**src/rtl/ascon_byte_loader.sv**
```systemverilog
// ascon_byte_loader
// -----------------
// Byte-serial front end for the Ascon core. A header byte is taken in IDLE.
// Its fields are [7:6] opcode, [5:4] register index and [2:0] mode.
//   opcode 00 LOAD : the next 16 bytes are shifted into a shadow register.
//                    The shadow is then committed atomically to reg<idx>.
//   opcode 01 START: mode is latched and a one-cycle start pulse is issued.
//                    Input is then locked out for LOCK_CYCLES cycles.
//   opcode 10 NOP  : accepted, no effect.
//   opcode 11      : reserved; sets the sticky error flag.
//
// Ports
//   clk, rst          rising-edge clock, synchronous active-high reset
//   byte_valid/ready  8-bit input stream handshake (transfer = valid & ready)
//   byte_data         header or data byte
//   reg0/1/2_128b     committed operand registers
//   operation_mode    mode latched by the last accepted START header
//   operation_ready   one-cycle start pulse to the core
//   load_done         one-cycle pulse when an operand register is committed
//   err               sticky protocol error flag
module ascon_byte_loader #(
  parameter int unsigned LOCK_CYCLES = 48
) (
  input  logic         clk,
  input  logic         rst,
  input  logic         byte_valid,
  input  logic [7:0]   byte_data,
  output logic         byte_ready,
  output logic [127:0] reg0_128b,
  output logic [127:0] reg1_128b,
  output logic [127:0] reg2_128b,
  output logic [2:0]   operation_mode,
  output logic         operation_ready,
  output logic         load_done,
  output logic         err
);

  typedef enum logic [1:0] {IDLE, LOAD, START, LOCK} state_t;
  typedef enum logic [1:0] {OP_LOAD, OP_START, OP_NOP, OP_RSVD} opcode_t;

  localparam logic [7:0] LOCK_INIT = 8'(LOCK_CYCLES);

  state_t       state, state_nx;
  logic [127:0] shadow;
  logic [127:0] shadow_nx;
  logic [3:0]   byte_cnt;
  logic [1:0]   target;
  logic [7:0]   lock_cnt;

  logic         xfer;
  opcode_t      hdr_op;
  logic [1:0]   hdr_idx;
  logic [2:0]   hdr_mode;
  logic         idx_ok;
  logic         mode_ok;
  logic         last_byte;

  assign xfer      = byte_valid & byte_ready;
  assign hdr_op    = opcode_t'(byte_data[7:6]);
  assign hdr_idx   = byte_data[5:4];
  assign hdr_mode  = byte_data[2:0];
  assign idx_ok    = (hdr_idx != 2'd3);
  assign mode_ok   = (hdr_mode < 3'd6);
  assign shadow_nx = {shadow[119:0], byte_data};
  assign last_byte = (byte_cnt == 4'd15);

  // State register
  always_ff @(posedge clk) begin
    if (rst) state <= IDLE;
    else     state <= state_nx;
  end

  // Next-state logic
  always_comb begin
    state_nx = state;
    unique case (state)
      IDLE: begin
        if (xfer) begin
          if (hdr_op == OP_LOAD && idx_ok)
            state_nx = LOAD;
          else if (hdr_op == OP_START && mode_ok)
            state_nx = START;
        end
      end
      LOAD:  if (xfer && last_byte) state_nx = IDLE;
      START: state_nx = (LOCK_CYCLES == 0) ? IDLE : LOCK;
      // The counter holds LOCK_CYCLES on entry, so LOCK lasts exactly that many cycles.
      LOCK:  if (lock_cnt <= 8'd1) state_nx = IDLE;
    endcase
  end

  // State-decoded outputs
  always_comb begin
    byte_ready      = (state == IDLE) || (state == LOAD);
    operation_ready = (state == START);
  end

  // Datapath: header decode, byte assembly, commit and lock counter
  always_ff @(posedge clk) begin
    if (rst) begin
      reg0_128b      <= '0;
      reg1_128b      <= '0;
      reg2_128b      <= '0;
      shadow         <= '0;
      byte_cnt       <= '0;
      target         <= '0;
      operation_mode <= '0;
      load_done      <= 1'b0;
      err            <= 1'b0;
      lock_cnt       <= '0;
    end else begin
      load_done <= 1'b0;
      unique case (state)
        IDLE: begin
          if (xfer) begin
            unique case (hdr_op)
              OP_LOAD: begin
                if (idx_ok) begin
                  target   <= hdr_idx;
                  byte_cnt <= '0;
                end else begin
                  err <= 1'b1;
                end
              end
              OP_START: begin
                if (mode_ok) operation_mode <= hdr_mode;
                else         err            <= 1'b1;
              end
              OP_NOP:  ;
              OP_RSVD: err <= 1'b1;
            endcase
          end
        end
        LOAD: begin
          if (xfer) begin
            shadow   <= shadow_nx;
            byte_cnt <= byte_cnt + 4'd1;
            // Commit from the shifted value so the last byte lands in the same edge.
            if (last_byte) begin
              unique case (target)
                2'd0:    reg0_128b <= shadow_nx;
                2'd1:    reg1_128b <= shadow_nx;
                2'd2:    reg2_128b <= shadow_nx;
                default: ;
              endcase
              load_done <= 1'b1;
            end
          end
        end
        START: lock_cnt <= LOCK_INIT;
        LOCK:  lock_cnt <= lock_cnt - 8'd1;
      endcase
    end
  end

endmodule

```
**config.mk**
```make
export PLATFORM = ihp-sg13g2
export DESIGN_NAME = ascon_byte_loader
export DESIGN_NICKNAME = d
export VERILOG_FILES = /design/src/rtl/ascon_byte_loader.sv
export SDC_FILE = /design/constraint.sdc
export NUM_CORES = 1
export LEC_CHECK = 0
export BUFFER_PORTS_ARGS = -buffer_cell sg13g2_buf_2
export CAP_MARGIN = 20
export CORE_UTILIZATION = 45
export DETAILED_ROUTE_END_ITERATION = 6
export PLACE_DENSITY = 0.71
export SYNTH_ARGS = -nofsm -noshare
export SYNTH_HDL_FRONTEND = slang
export SYNTH_SLANG_ARGS = --single-unit
```
**constraint.sdc**
```tcl
create_clock -name clk -period 1.45 [get_ports clk]
set_input_delay 0.29 -clock clk [delete_from_list [all_inputs] [get_ports clk]]
set_output_delay 0.29 -clock clk [all_outputs]
set_load 0.02 [all_outputs]
```
**ihp-sg13g2_excerpts/config.mk**
```make
# From ihp-sg13g2/config.mk (excerpt)
# A value set with ?= is a default, which the design's own settings replace.
export DONT_USE_CELLS += \
sg13g2_lgcp_1 \
sg13g2_sighold \
sg13g2_slgcp_1 \
sg13g2_dfrbp_2
export IO_PLACER_V ?= Metal2
export IO_PLACER_H ?= Metal3
export CORE_MARGIN ?= 17.5
export PLACE_DENSITY ?= 0.65
export MIN_ROUTING_LAYER    ?= Metal2
export MAX_ROUTING_LAYER    ?= Metal5
```
**ihp-sg13g2_excerpts/tech.lef**
```lef
# From ihp-sg13g2/lef/sg13g2_tech.lef (excerpt)
LAYER Metal2
  TYPE ROUTING ;
  DIRECTION VERTICAL ;
  PITCH 0.48 ;
  WIDTH 0.20 ;
END Metal2
LAYER Metal3
  TYPE ROUTING ;
  DIRECTION HORIZONTAL ;
  PITCH 0.42 ;
  WIDTH 0.20 ;
END Metal3
LAYER Metal4
  TYPE ROUTING ;
  DIRECTION VERTICAL ;
  PITCH 0.48 ;
  WIDTH 0.20 ;
END Metal4
LAYER Metal5
  TYPE ROUTING ;
  DIRECTION HORIZONTAL ;
  PITCH 0.42 ;
  WIDTH 0.20 ;
END Metal5
# From ihp-sg13g2/lef/sg13g2_stdcell.lef (excerpt)
SITE CoreSite
  CLASS CORE ;
  SIZE 0.48 BY 3.78 ;
END CoreSite
```
**ihp-sg13g2_excerpts/setRC.tcl**
```tcl
# From ihp-sg13g2/setRC.tcl (excerpt)
# kohm/um and pF/um, for estimates until the routed wires are extracted.
set_layer_rc -layer Metal2 -resistance 2.53519E-03 -capacitance 1.69121E-04
set_layer_rc -layer Metal3 -resistance 1.54329E-03 -capacitance 1.82832E-04
set_layer_rc -layer Metal4 -resistance 6.31424E-04 -capacitance 1.66454E-04
set_layer_rc -layer Metal5 -resistance 6.84051E-04 -capacitance 8.57431E-05
set_wire_rc -signal -resistance 2.07259E-03 -capacitance 1.73072E-04
set_wire_rc -clock -resistance 2.48603E-03 -capacitance 1.44812E-04
```
**ihp-sg13g2_excerpts/cells.lib**
```liberty
/* Excerpt of the cell library that the flow read, with its values unchanged. It holds, for a
   selection of cell families, the type with the most instances after synthesis (run 1). It also
   covers part of the worst setup path after layout (run 1). Delay tables are given for some arcs of
   that path. Everything else is left out. */
/* ihp-sg13g2/lib/sg13g2_stdcell_typ_1p20V_25C.lib */
library (sg13g2_stdcell_typ_1p20V_25C) {
  delay_model : table_lookup;
  capacitive_load_unit (1,pf);
  leakage_power_unit : "1pW";
  time_unit : "1ns";
  voltage_unit : "1V";
  nom_temperature : 25;
  nom_voltage : 1.2;
  operating_conditions (sg13g2_stdcell_typ_1p20V_25C) {
    process : 1;
    temperature : 25;
    voltage : 1.2;
  }
  lu_table_template (TIMING_DELAY_7x7ds1) {
    variable_1 : input_net_transition;
    variable_2 : total_output_net_capacitance;
  }
  cell (sg13g2_a21oi_2) {
    area : 14.5152;
    cell_leakage_power : 228.946;
    pin (Y) {
      direction : "output";
      function : "!((A1*A2)+B1)";
      max_capacitance : 0.6;
    }
    pin (A1) {
      direction : "input";
      capacitance : 0.00581304;
    }
    pin (A2) {
      direction : "input";
      capacitance : 0.00608028;
    }
    pin (B1) {
      direction : "input";
      capacitance : 0.00564011;
    }
  }
  cell (sg13g2_buf_1) {
    area : 7.2576;
    pin (X) {
      direction : "output";
      function : "A";
      max_capacitance : 0.3;
      timing () {
        related_pin : "A";
        timing_sense : positive_unate;
        timing_type : combinational;
        cell_rise (TIMING_DELAY_7x7ds1) {
          index_1 ("0.0186, 0.0966, 0.174, 0.3294, 0.6408, 1.263, 2.5074");
          index_2 ("0.001, 0.0234, 0.039, 0.0648, 0.108, 0.18, 0.3");
          values ( \
            "0.0497009, 0.115315, 0.158891, 0.230819, 0.350969, 0.551218, 0.884669", \
            "0.0829743, 0.149228, 0.192875, 0.26469, 0.385024, 0.585176, 0.91895", \
            "0.103788, 0.170779, 0.214343, 0.286279, 0.406452, 0.606907, 0.940268", \
            "0.132908, 0.202704, 0.246186, 0.317797, 0.437829, 0.63809, 0.971759", \
            "0.172056, 0.249008, 0.292117, 0.363637, 0.483223, 0.683356, 1.01661", \
            "0.224761, 0.315172, 0.358203, 0.429152, 0.5489, 0.747993, 1.08054", \
            "0.295565, 0.406667, 0.45348, 0.525325, 0.64542, 0.845755, 1.1786" \
          );
        }
      }
    }
    pin (A) {
      direction : "input";
      capacitance : 0.00226339;
    }
  }
  cell (sg13g2_dfrbpq_1) {
    area : 48.9888;
    cell_leakage_power : 510.516;
    pin (Q) {
      direction : "output";
      function : "IQ";
      max_capacitance : 0.3;
      timing () {
        related_pin : "CLK";
        timing_sense : non_unate;
        timing_type : rising_edge;
        cell_rise (TIMING_DELAY_7x7ds1) {
          index_1 ("0.0186, 0.0966, 0.174, 0.3294, 0.6408, 1.263, 2.5074");
          index_2 ("0.001, 0.0234, 0.039, 0.0648, 0.108, 0.18, 0.3");
          values ( \
            "0.156312, 0.221556, 0.264872, 0.336742, 0.456284, 0.655461, 0.98727", \
            "0.193883, 0.259702, 0.303134, 0.374646, 0.494267, 0.693571, 1.02603", \
            "0.219552, 0.28525, 0.328671, 0.400172, 0.519756, 0.718981, 1.05283", \
            "0.258003, 0.323679, 0.367198, 0.438686, 0.558207, 0.75734, 1.0894", \
            "0.313349, 0.378983, 0.422406, 0.494019, 0.613563, 0.812697, 1.14462", \
            "0.389671, 0.455303, 0.498808, 0.570266, 0.689911, 0.889149, 1.22102", \
            "0.492522, 0.55849, 0.601935, 0.673454, 0.793027, 0.992345, 1.32417" \
          );
        }
      }
    }
    pin (CLK) {
      direction : "input";
      capacitance : 0.00276968;
    }
    pin (D) {
      direction : "input";
      capacitance : 0.00141962;
    }
    pin (RESET_B) {
      direction : "input";
      capacitance : 0.00508666;
    }
    ff (IQ,IQN) {
      clear : "RESET_B'";
      clocked_on : "CLK";
      next_state : "D";
    }
  }
  cell (sg13g2_nand2_1) {
    area : 7.2576;
    cell_leakage_power : 81.2456;
    pin (Y) {
      direction : "output";
      function : "!(A*B)";
      max_capacitance : 0.3;
    }
    pin (A) {
      direction : "input";
      capacitance : 0.00288593;
    }
    pin (B) {
      direction : "input";
      capacitance : 0.00297812;
    }
  }
  cell (sg13g2_nor4_2) {
    area : 21.7728;
    pin (Y) {
      direction : "output";
      function : "!(A+B+C+D)";
      max_capacitance : 0.6;
      timing () {
        related_pin : "C";
        timing_sense : negative_unate;
        timing_type : combinational;
        cell_rise (TIMING_DELAY_7x7ds1) {
          index_1 ("0.0186, 0.0966, 0.174, 0.3294, 0.6408, 1.263, 2.5074");
          index_2 ("0.001, 0.0468, 0.078, 0.1296, 0.216, 0.36, 0.6");
          values ( \
            "0.0914896, 0.366506, 0.550948, 0.855455, 1.36546, 2.2153, 3.6316", \
            "0.115165, 0.392629, 0.577629, 0.883228, 1.39341, 2.24354, 3.6603", \
            "0.13108, 0.416917, 0.602156, 0.908036, 1.41844, 2.26848, 3.6865", \
            "0.153907, 0.466131, 0.653109, 0.959166, 1.47017, 2.32141, 3.73868", \
            "0.184139, 0.555214, 0.753106, 1.06475, 1.57717, 2.42881, 3.84633", \
            "0.230443, 0.693614, 0.92144, 1.25852, 1.78741, 2.64101, 4.05772", \
            "0.308915, 0.898428, 1.17894, 1.57503, 2.16212, 3.05847, 4.48963" \
          );
        }
      }
    }
    pin (A) {
      direction : "input";
      capacitance : 0.00575888;
    }
    pin (B) {
      direction : "input";
      capacitance : 0.00571716;
    }
    pin (C) {
      direction : "input";
      capacitance : 0.00567206;
    }
    pin (D) {
      direction : "input";
      capacitance : 0.00553397;
    }
  }
}
```
* Use of the excerpt's cells after synthesis (run 1)
** Cells by type
- nand2_1 :: number 711, area of all instances 5160.2 um^2
- dfrbpq_1 :: number 525, area of all instances 25719.1 um^2
- a21oi_2 :: number 300, area of all instances 4354.6 um^2
- buf_1 :: number 193, area of all instances 1400.7 um^2
- nor4_2 :: number 4, area of all instances 87.1 um^2
- types not in the excerpt (26) :: number 717, area of all instances 8700.0 um^2
- total :: number 2450, area of all instances 45421.7 um^2

* Slew, load and delay along the final worst setup path (run 1)
Loads are pin plus wire capacitance. Wire resistance can move a delay away from a plain table lookup.
** Launch
- Kind :: register to register
- Launch clock arrival :: 0.3342 ns
** Arcs
- dfrbpq_1 :: pins CLK -> Q, edge in and out rise -> rise, input wire delay 0.0000 ns, input transition 0.0260 ns, output load 0.0212 pF, arc delay 0.2185 ns
- nand4_1 :: pins C -> Y, edge in and out rise -> fall, input wire delay 0.0003 ns, input transition 0.0932 ns, output load 0.0053 pF, arc delay 0.1384 ns
- buf_4 :: pins A -> X, edge in and out fall -> fall, input wire delay 0.0000 ns, input transition 0.1016 ns, output load 0.0462 pF, arc delay 0.1327 ns
- nor4_2 :: pins C -> Y, edge in and out fall -> rise, input wire delay 0.0013 ns, input transition 0.0504 ns, output load 0.0039 pF, arc delay 0.1184 ns
- buf_2 :: pins A -> X, edge in and out rise -> rise, input wire delay 0.0000 ns, input transition 0.0971 ns, output load 0.0233 pF, arc delay 0.1281 ns
- buf_4 :: pins A -> X, edge in and out rise -> rise, input wire delay 0.0004 ns, input transition 0.0589 ns, output load 0.0567 pF, arc delay 0.1371 ns
- buf_8 :: pins A -> X, edge in and out rise -> rise, input wire delay 0.0016 ns, input transition 0.0717 ns, output load 0.0561 pF, arc delay 0.1032 ns
- buf_1 :: pins A -> X, edge in and out rise -> rise, input wire delay 0.0004 ns, input transition 0.0415 ns, output load 0.0170 pF, arc delay 0.1065 ns
- nand2_2 :: pins B -> Y, edge in and out rise -> fall, input wire delay 0.0002 ns, input transition 0.0773 ns, output load 0.0079 pF, arc delay 0.0679 ns
- a21oi_2 :: pins A2 -> Y, edge in and out fall -> rise, input wire delay 0.0001 ns, input transition 0.0632 ns, output load 0.0080 pF, arc delay 0.0878 ns
** At the end point
- Arrival :: 1.5773 ns
- Data required time :: 1.6503 ns
- Setup slack :: 0.0730 ns

==> results.yml, run 1 <==
run_status:
  status: "finished with violations"
  violations: "fanout limit"
routing:
  dr.first_iter.drc_count: 800
  drc: 0
  num_vias: 18600
  wl_per_cell_um: 28.7
  drtPass1Iterations: 5
  viasPerCell: 5.28
  drt-total-wl_um: 101000
  ant_nets: 0
cts:
  holdBufCountCts: 0
  cts_tree: "done"
  path_clk_slew_ps: 30
  h-tree-depth: 4
  insertion_delay_ps: 340
  cts_sinks: 525
  cts-root-buf: "buf_16"
  cts_buffer_depth: 3
  cts_buffers: 83
finish:
  final_cells: 3512
  fin_area_um2: 57300
  area_growth_pct: 26.2
  antenna_cells: 0
  multi_input_area_um2: 15600
  drive_gt1_share_pct: 36.5
  ff_latch_area_um2: 25700
  final_nets: 3510
  fillers: 5162
die:
  start_util_pct: 45.6
  rows: 83
  io_pins: 402
  n_tap_cell: 0
  dieArea_um2: 124000
  die_h_um: 353
  die_x_um: 353
  core_um2: 99500
sta:
  fin_crit_sh_pct: 95.0
  drv_slew: 0
  finalHoldViolations: 0
  setup_viol: 0
  tns_ps: 0
  timing.final.ws_setup_ps: 73.0
  period_minus_slack_ps: 1380
  drv_fanout: 1
  worstMarginPinSlew_ps: 334
  slew-limit-headroom_pct: 86.7
  skew_ps: 16.9
  clock.fmax_ghz: 0.726
setup_path:
  cpPeakStageDelay_ps: 220
  crit_slowest_cell: "dfrbpq_1"
  worstPathRequired_ps: 1650
  cp_top_family: "buffers and inverters"
  crit_top_cell: "buf_4"
  arrival_ps: 1580
  critPathBufInv: 5
  cp_cell_sequence: "nand4_1 -> buf_4 -> nor4_2 -> buf_2 -> buf_4 -> buf_8 -> buf_1 -> nand2_2 -> a21oi_2"
  startpoint_type: "register"
  critPathMaxFanout: 8
  path_class: "register to register"
  end_kind: "register"
logic_synthesis:
  yosys.cell_types.count: 31
  synthCells: 2450
  yosys_warnings: 1
  yosysMostFrequentCell: "nand2_1"
  ys_ff_latch: 525
  netlist_area_um2: 45400
  yosys.area.top_type: "dfrbpq_1"
  yosys-top-cells-area: "dfrbpq_1 57%, nand2_1 11%, a21oi_2 9.6%"
  synthFlopType: "dfrbpq_1"
  ys_seq_area_share_pct: 56.6
  synth.avg_cell_area_um2: 18.5
  synth_top_area_share_pct: 56.6
  synth.top_cells.by_count: "711 x nand2_1, 525 x dfrbpq_1, 309 x nand2_2"
place:
  dpl.hpwl_um: 79800
  dpl_worst_slack_ps: -135
  dpl-instance-area_um2: 52800
  dp_cells: 3410
  port_buffers: 401
  globalplace.congestion: 0.595
power:
  cellLeakagePower_uw: 3.04
  switchingPower_uw: 5130
  clkPwrFrac_pct: 41.3
  combPwrFrac_pct: 1.9
  intPower_uw: 29600
  seq_power_share_pct: 56.8
  vdd_drop_max_mv: 34.1
  powerDensity_nw_per_um2: 605
  p_total_uw: 34700
  switching_share_pct: 14.8
grt:
  antenna_found_initial: 0
  grt_max_degree: 17
  groute.usage.overall_pct: 10.4
  overflow: 0
  grt_pass1_vias: 19900
  grt_pass1_wl_um: 150000
worst_hold_path:
  worstHoldPathType: "input port to register"
job:
  max_cap_viol_count: 0
[cell type report]
cell class | count | share of cell area (%)
clock buffers | 98 | 7.72
inverters | 9 | 0.0886
tie cells | 525 | 6.65
repair buffers | 746 | 13.4
multi-input cells | 1609 | 27.3
flip-flops and latches | 525 | 44.9
[cells by family after synthesis]
kind of cell,Yosys count,share of synthesized area [%]
and+or+nand+nor,1076,20.1
AOI/OAI and AO/OA,527,14.1
DFF,525,56.6
buffers and inverters,315,8.95
xor gates and xnor gates,6,0.192
other,1,0.0160
[path summary, 6_finish.rpt]
| path | startpoint | endpoint | slack, ps | depth (start not counted) |
|---|---|---|---|---|
| max | byte_cnt[1]$_SDFFE_PP0P_ | reg1_128b[61]$_SDFFE_PP0P_ | 70 | 9 |
| min | byte_data[3] | reg1_128b[3]$_SDFFE_PP0P_ | 170 | 3 |
| max reg2reg | byte_cnt[1]$_SDFFE_PP0P_ | reg1_128b[61]$_SDFFE_PP0P_ | 70 | 9 |
| min reg2reg | reg0_128b[35]$_SDFFE_PP0P_ | reg0_128b[35]$_SDFFE_PP0P_ | 300 | 2 |
[what timing repair did]
action / in CTS / in global routing
pin swaps: 1 / 5
resized for setup: 3 / 10
setup endpoints to repair: 101 / 239
setup buffers: 1 / 3
[worst reg2reg max path: cells and delay by family, from the launching register on]
family                 cells  stage delay (ps)
buffers and inverters      5              610
AO/OA/AOI/OAI              1               90
flip-flops                 1              220
AND/OR/NAND/NOR            3              330
[per-stage QoR]
stage | util [%] | hold slack [ps]
after floorplan | - | 283
after global placement | 53.0 | 279
after detailed placement | 53.0 | 288
after CTS | 57.5 | 97.8
after global routing | 57.6 | 100
final | 57.6 | 173
[power groups by stage]
stage               clock, µW  sequential (µW)  combinational [µW]
floorplan                   0            19800                 461
global placement            0            19800                 616
detailed placement          0            19800                 630
CTS                     14400            19700                 635
global route            15000            19700                 746
finish                  14300            19700                 668
[cell usage in the layout (no fill, tap or decap), types with 2 or more instances in the layout]
cell and n:
a21oi_1 220, a21oi_2 300, a221oi_1 2, and2_1 3
buf_1 180, buf_16 101, buf_2 458, buf_4 45
buf_8 60, dfrbpq_1 523, dfrbpq_2 2, inv_1 8
nand2_1 711, nand2_2 309, nand2b_1 9, nand3_1 4
nand3b_1 3, nand4_1 3, nor2_1 8, nor2b_1 6
nor3_1 8, nor4_2 4, o21ai_1 4, or2_1 2
or4_1 3, tiehi 525, xnor2_1 3, xor2_1 3
[per-layer routing]
metal | vias to the layer above | share of wire (%) | GRT usage [%] | wire length, µm
Metal5 | - | 0.080 | 0 | 81
Metal4 | 4 | 1.7 | 0.133 | 1670
Metal3 | 302 | 49 | 18.3 | 49300
Metal2 | 8409 | 49 | 23.7 | 49800
Metal1 | 9843 | - | - | -
[sequential cells by signal (all words and copies together) (netlist names)]
name            cells
byte_cnt            4
err                 1
load_done           1
lock_cnt            8
operation_mode      3
reg0_128b         128
reg1_128b         128
reg2_128b         128
shadow            120
state               2
target              2
No activity file was read; power rests on OpenSTA's default activity.
==> run 2, diff against run 1 <==
CELL_PAD_IN_SITES_DETAIL_PLACEMENT = 1   (was default)
CELL_PAD_IN_SITES_GLOBAL_PLACEMENT = 1   (was default)
PLACE_DENSITY = 0.84   (was 0.71)
==> run 2 against run 1 <==
  * The flow still finishes with violations (fanout limit)
  * Sequential power about the same
  * Largest power group unchanged
  * Sequential cell count unchanged
  * Cell count about the same
  * Global-route usage up 1.2 points
  * Sequential share of layout area down 0.20 points
  * Clock power about the same
  * Power up 0.35%
  * Fmax down 0.49%
  * Critical path depth down 1
  * Largest cell class unchanged
  * Register-to-register slack about the same
  * Clock-buffer cell count unchanged
==> results.yml, run 2 (same netlist as run 1, synthesis figures left out) <==
die:
  start_util_pct: 45.6
  core_um2: 99500
  die_x_um: 353
  io_pins: 402
  n_tap_cell: 0
  rows: 83
  die_h_um: 353
  dieArea_um2: 124000
finish:
  ff_latch_area_um2: 25700
  antenna_cells: 0
  final_nets: 3509
  fillers: 6392
  reg_top3: "reg0_128b x128, reg1_128b x128, reg2_128b x128"
  final_common_cell: "nand2_1"
  area_growth_pct: 26.8
  multi_input_area_um2: 15700
  layout_common_cells: "710 x nand2_1, 525 x tiehi, 523 x dfrbpq_1, 470 x buf_2, 310 x nand2_2"
  final_cells: 3511
  fin_util_pct: 57.8
  drive_gt1_share_pct: 37.0
cts:
  cts_tree: "done"
  insertion_delay_ps: 350
  cts_sinks: 525
  cts-root-buf: "buf_16"
  holdBufCountCts: 0
  h-tree-depth: 4
  cts_buffers: 83
  cts_buffer_depth: 3
  path_clk_slew_ps: 30
place:
  port_buffers: 401
  globalplace.congestion: 0.573
  dp_cells: 3406
  dpl.hpwl_um: 85500
setup_path:
  path_class: "register to register"
  startpoint_type: "register"
  cp_cell_sequence: "nand4_1 -> buf_4 -> or4_1 -> buf_8 -> buf_2 -> buf_1 -> nand2_1 -> a21oi_1"
  arrival_ps: 1590
  critPathMaxFanout: 8
  worstPathRequired_ps: 1660
  end_kind: "register"
  cpPeakStageDelay_ps: 270
  crit_slowest_cell: "or4_1"
grt:
  antenna_found_initial: 0
  use_metal3_pct: 18.8
  grt_pass1_vias: 21000
  grtUsagemetal2_pct: 28.7
  use_metal4_pct: 0.0442
  grt_max_degree: 17
  groute.usage.overall_pct: 11.7
  grt_pass1_wl_um: 167000
  grt-busiest-layer: "Metal2"
  overflow: 0
power:
  switchingPower_uw: 5260
  switching_share_pct: 15.1
  powerDensity_nw_per_um2: 605
  combPwrFrac_pct: 2.0
  vdd_drop_max_mv: 22.3
  p_total_uw: 34800
  cellLeakagePower_uw: 2.65
  seq_power_share_pct: 56.5
  clkPwrFrac_pct: 41.5
  intPower_uw: 29600
routing:
  drtPass1Iterations: 4
  wl_per_cell_um: 32.0
  viasPerCell: 5.43
  drc: 0
  drt-total-wl_um: 112000
  ant_nets: 0
  dr.first_iter.drc_count: 878
  num_vias: 19100
sta:
  period_minus_slack_ps: 1380
  clock.fmax_ghz: 0.723
  finalHoldViolations: 0
  fin_crit_sh_pct: 95.4
  drv_fanout: 1
  worstMarginPinSlew_ps: 374
  skew_ps: 12.2
  rsz0062_at_grt: "true"
  slew-limit-headroom_pct: 85.1
  setup_viol: 0
  drv_slew: 0
run_status:
  violations: "fanout limit"
  status: "finished with violations"
job:
  max_cap_viol_count: 0
worst_hold_path:
  worstHoldPathType: "input port to register"
[run 2: cell count changes in the layout (fill, tap and decap cells not counted)]
cell and delta:
nand2_1 -1, nand2_2 +1, a21oi_2 +6, buf_4 -8
buf_16 +7, buf_2 +12, a21oi_1 -6, buf_1 -12
[run 2: worst max-delay path, delay by kind of cell, from the launching register on]
family                 cells  cell delay, ps
buffers and inverters      4             490
and+or+nand+nor            3             470
DFF                        1             220
AOI/OAI and AO/OA          1              60
[run 2: final timing paths]
kind                          startpoint                           to  slack, ps  cells after the start
min reg2reg  reg1_128b[116]$_SDFFE_PP0P_  reg1_128b[116]$_SDFFE_PP0P_        290                      2
max reg2reg     byte_cnt[1]$_SDFFE_PP0P_   reg0_128b[10]$_SDFFE_PP0P_         70                      8
max             byte_cnt[1]$_SDFFE_PP0P_   reg0_128b[10]$_SDFFE_PP0P_         70                      8
min                         byte_data[3]    reg2_128b[3]$_SDFFE_PP0P_        170                      3
[run 2: area by class of cell]
cell class,instances,area share [%]
Clock buffer,98,7.68
Multi-Input combinational cell,1609,27.2
Tie cell,525,6.62
Timing Repair Buffer,745,13.7
Inverter,9,0.0882
Sequential cell,525,44.7
[run 2: power groups by stage]
| stage | sequential (µW) | clock (µW) | combinational, µW |
|---|---|---|---|
| after global routing | 19700 | 15000 | 764 |
| after global placement | 19800 | 0 | 604 |
| after floorplan | 19800 | 0 | 461 |
| after CTS | 19700 | 14500 | 634 |
| final | 19700 | 14400 | 687 |
| after detailed placement | 19800 | 0 | 623 |
[run 2: per-stage QoR]
stage	setup TNS (ps)	cell area (µm²)	hold WS, ps	setup slack, ps
after floorplan	0	49200	283	125
after global placement	-20780	52900	281	-99.5
after detailed placement	-36210	52900	288	-166
after CTS	0	57300	113	2.16
after global routing	-244	57600	99.5	-40.5
final	0	57600	173	66.2
[run 2: metal layers]
layer	up-vias	wire [µm]	part of all wire, %
Metal1	9831	-	-
Metal2	8986	60300	54
Metal3	243	50700	45
Metal4	0	1360	1.2
Metal5	-	0	0
[run 2: timing repair]
item / 4_1_cts / 5_1_grt
pin swaps: 0 / 6
resized for setup: 2 / 45
setup buffers: 4 / 3
endpoints found under the setup margin: 4 / 183
==> run 3, diff against run 2 <==
CTS_CLUSTER_DIAMETER = 30   (was default)
REMOVE_ABC_BUFFERS = 1   (was default)
==> run 3 against run 2 <==
  * The run still ends with fanout limit unresolved
  * Die area did not move
  * Sequential power hardly changed
  * Critical path depth did not move
  * Non-clock buffer count is 1 lower
  * Cell count is 6.0% higher
  * Worst hold slack lost 68 ps
  * Clock-buffer cell count is 133 higher
  * Via count is 12% higher
  * Fmax grew 0.28%
  * Core utilization increased by 6.5 points
  * Design area is 11% higher
  * Wire length up 19%
  * Critical path type unchanged
==> results.yml, run 3 (same netlist as run 1, synthesis figures left out) <==
run_status:
  status: "finished with violations"
  violations: "fanout limit"
power:
  switchingPower_uw: 8490
  vdd_drop_max_mv: 18.8
  combPwrFrac_pct: 1.5
  intPower_uw: 42100
  powerDensity_nw_per_um2: 790
  seq_power_share_pct: 39.0
  clkPwrFrac_pct: 59.5
  switching_share_pct: 16.8
  cellLeakagePower_uw: 2.39
  p_total_uw: 50600
cts:
  holdBufCountCts: 0
  cts_sinks: 525
  cts-root-buf: "buf_16"
  path_clk_slew_ps: 20
  cts_tree: "done"
  cts_buffer_depth: 4
  h-tree-depth: 5
  insertion_delay_ps: 410
  cts_buffers: 203
setup_path:
  critPathMaxFanout: 7
  cp_top_family: "buffers and inverters"
  startpoint_type: "register"
  crit_top_cell: "buf_4"
  critPathBufInv: 4
  cpPeakStageDelay_ps: 240
  r2r_slack_ps: 70
  path_class: "register to register"
  r2r-end: "reg1_128b[115]$_SDFFE_PP0P_"
  r2r_start: "byte_cnt[1]$_SDFFE_PP0P_"
  crit_slowest_cell: "or4_1"
  worstPathRequired_ps: 1720
  end_kind: "register"
  arrival_ps: 1650
  cp_cell_sequence: "nand4_1 -> buf_4 -> or4_1 -> buf_4 -> buf_4 -> buf_1 -> nand2_1 -> a21oi_1"
  reg2regPathDepth: 8
  critPathLaunch: "byte_cnt[1]$_SDFFE_PP0P_"
grt:
  grt_pass1_wl_um: 196000
  antenna_found_initial: 0
  grt_pass1_vias: 23000
  grt_max_degree: 17
  groute.usage.overall_pct: 13.8
  overflow: 0
finish:
  final_common_cell: "nand2_1"
  reg_top3: "reg0_128b x128, reg1_128b x128, reg2_128b x128"
  antenna_cells: 0
  area_growth_pct: 41.0
  drive_gt1_share_pct: 40.2
  fillers: 5964
  final_nets: 3628
  layout_common_cells: "709 x nand2_1, 525 x tiehi, 522 x dfrbpq_1, 449 x buf_2, 311 x nand2_2"
die:
  io_pins: 402
  dieArea_um2: 124000
  start_util_pct: 45.6
  core_um2: 99500
  n_tap_cell: 0
  die_x_um: 353
  die_h_um: 353
  rows: 83
routing:
  ant_nets: 0
  drt-total-wl_um: 133000
  drtPass1Iterations: 4
  num_vias: 21300
  wl_metal4_um: 3630
  drc: 0
  wl_per_cell_um: 35.8
  dr.first_iter.drc_count: 1271
  viasPerCell: 5.72
  metal2Wirelength_um: 71200
  wl_metal3_um: 58400
sta:
  setup_viol: 0
  period_minus_slack_ps: 1380
  clock.fmax_ghz: 0.725
  skew_ps: 15.9
  drv_slew: 0
  worstMarginPinSlew_ps: 353
  slew-limit-headroom_pct: 85.9
  fin_crit_sh_pct: 95.2
  timing.final.ws_setup_ps: 70.1
  drv_fanout: 1
  finalHoldViolations: 0
place:
  dpl_worst_slack_ps: -95.9
  port_buffers: 401
  globalplace.congestion: 0.565
  dpl.hpwl_um: 84800
worst_hold_path:
  holdPathEnd: "reg2_128b[3]$_SDFFE_PP0P_"
  whs_path_depth: 3
  hp-start: "byte_data[3]"
  worstHoldPathType: "input port to register"
job:
  max_cap_viol_count: 0
[run 3: cell types whose count changed in the layout (fill, tap and decap cells not counted), sizes merged]
cell  delta
buf    +132
inv     +78
[run 3: tightest hold or removal path, cell delays in order]
cell     delay (ps)
buf_2            80
nand2_1          40
a21oi_1          50
[run 3: how the worst max path moves through the flow]
stage	to	slack, ps	cells after the start
floorplan	reg0_128b[13]$_SDFFE_PP0P_	-7120	4
global placement	reg0_128b[66]$_SDFFE_PP0P_	-40	9
detailed placement	reg0_128b[14]$_SDFFE_PP0P_	-100	9
CTS	reg0_128b[124]$_SDFFE_PP0P_	10	8
global route	reg1_128b[67]$_SDFFE_PP0P_	-30	9
finish	reg1_128b[115]$_SDFFE_PP0P_	70	8
[run 3: timing repair]
| item | in CTS | in global routing |
|---|---|---|
| setup buffers | 2 | 3 |
| pin swaps | 1 | 4 |
| resized for setup | 5 | 30 |
| setup endpoints to repair | 75 | 209 |
[run 3: routing by layer]
layer,vias up,global-route usage [%],share of wire (%)
Metal5,-,0,0.059
Metal3,542,21.7,44
Metal4,6,0.327,2.7
Metal2,10600,34.5,53
Metal1,10200,-,-
[run 3: layout make-up]
| type | instances | area, µm² | area share, % |
|---|---|---|---|
| flip-flops and latches | 525 | 25700 | 40.2 |
| clock inverters | 78 | 515 | 0.805 |
| multi-input cells | 1609 | 15700 | 24.5 |
| tie cells | 525 | 3810 | 5.95 |
| repair buffers | 744 | 8260 | 12.9 |
| inverters | 9 | 50.8 | 0.0793 |
| clock buffers | 231 | 10000 | 15.6 |
[run 3: power groups by stage]
stage	clock network, µW	registers [µW]	logic [µW]
floorplan	0	19800	240
global placement	0	19800	642
detailed placement	0	19800	660
CTS	30100	19700	683
global route	30900	19700	840
finish	30100	19700	768
[run 3: stage by stage]
| step | util [%] | setup TNS [ps] | instances | hold WS [ps] | instance area, µm² |
|---|---|---|---|---|---|
| floorplan | - | -2879640 | 2668 | 277 | 45200 |
| global placement | 53.6 | -770 | 3407 | 281 | 53300 |
| detailed placement | 53.6 | -4810 | 3407 | 285 | 53300 |
| CTS | 64.2 | 0 | 3718 | 49.8 | 63900 |
| global route | 64.3 | -314 | 3721 | 46.3 | 64000 |
| finish | 64.3 | 0 | 3721 | 106 | 64000 |
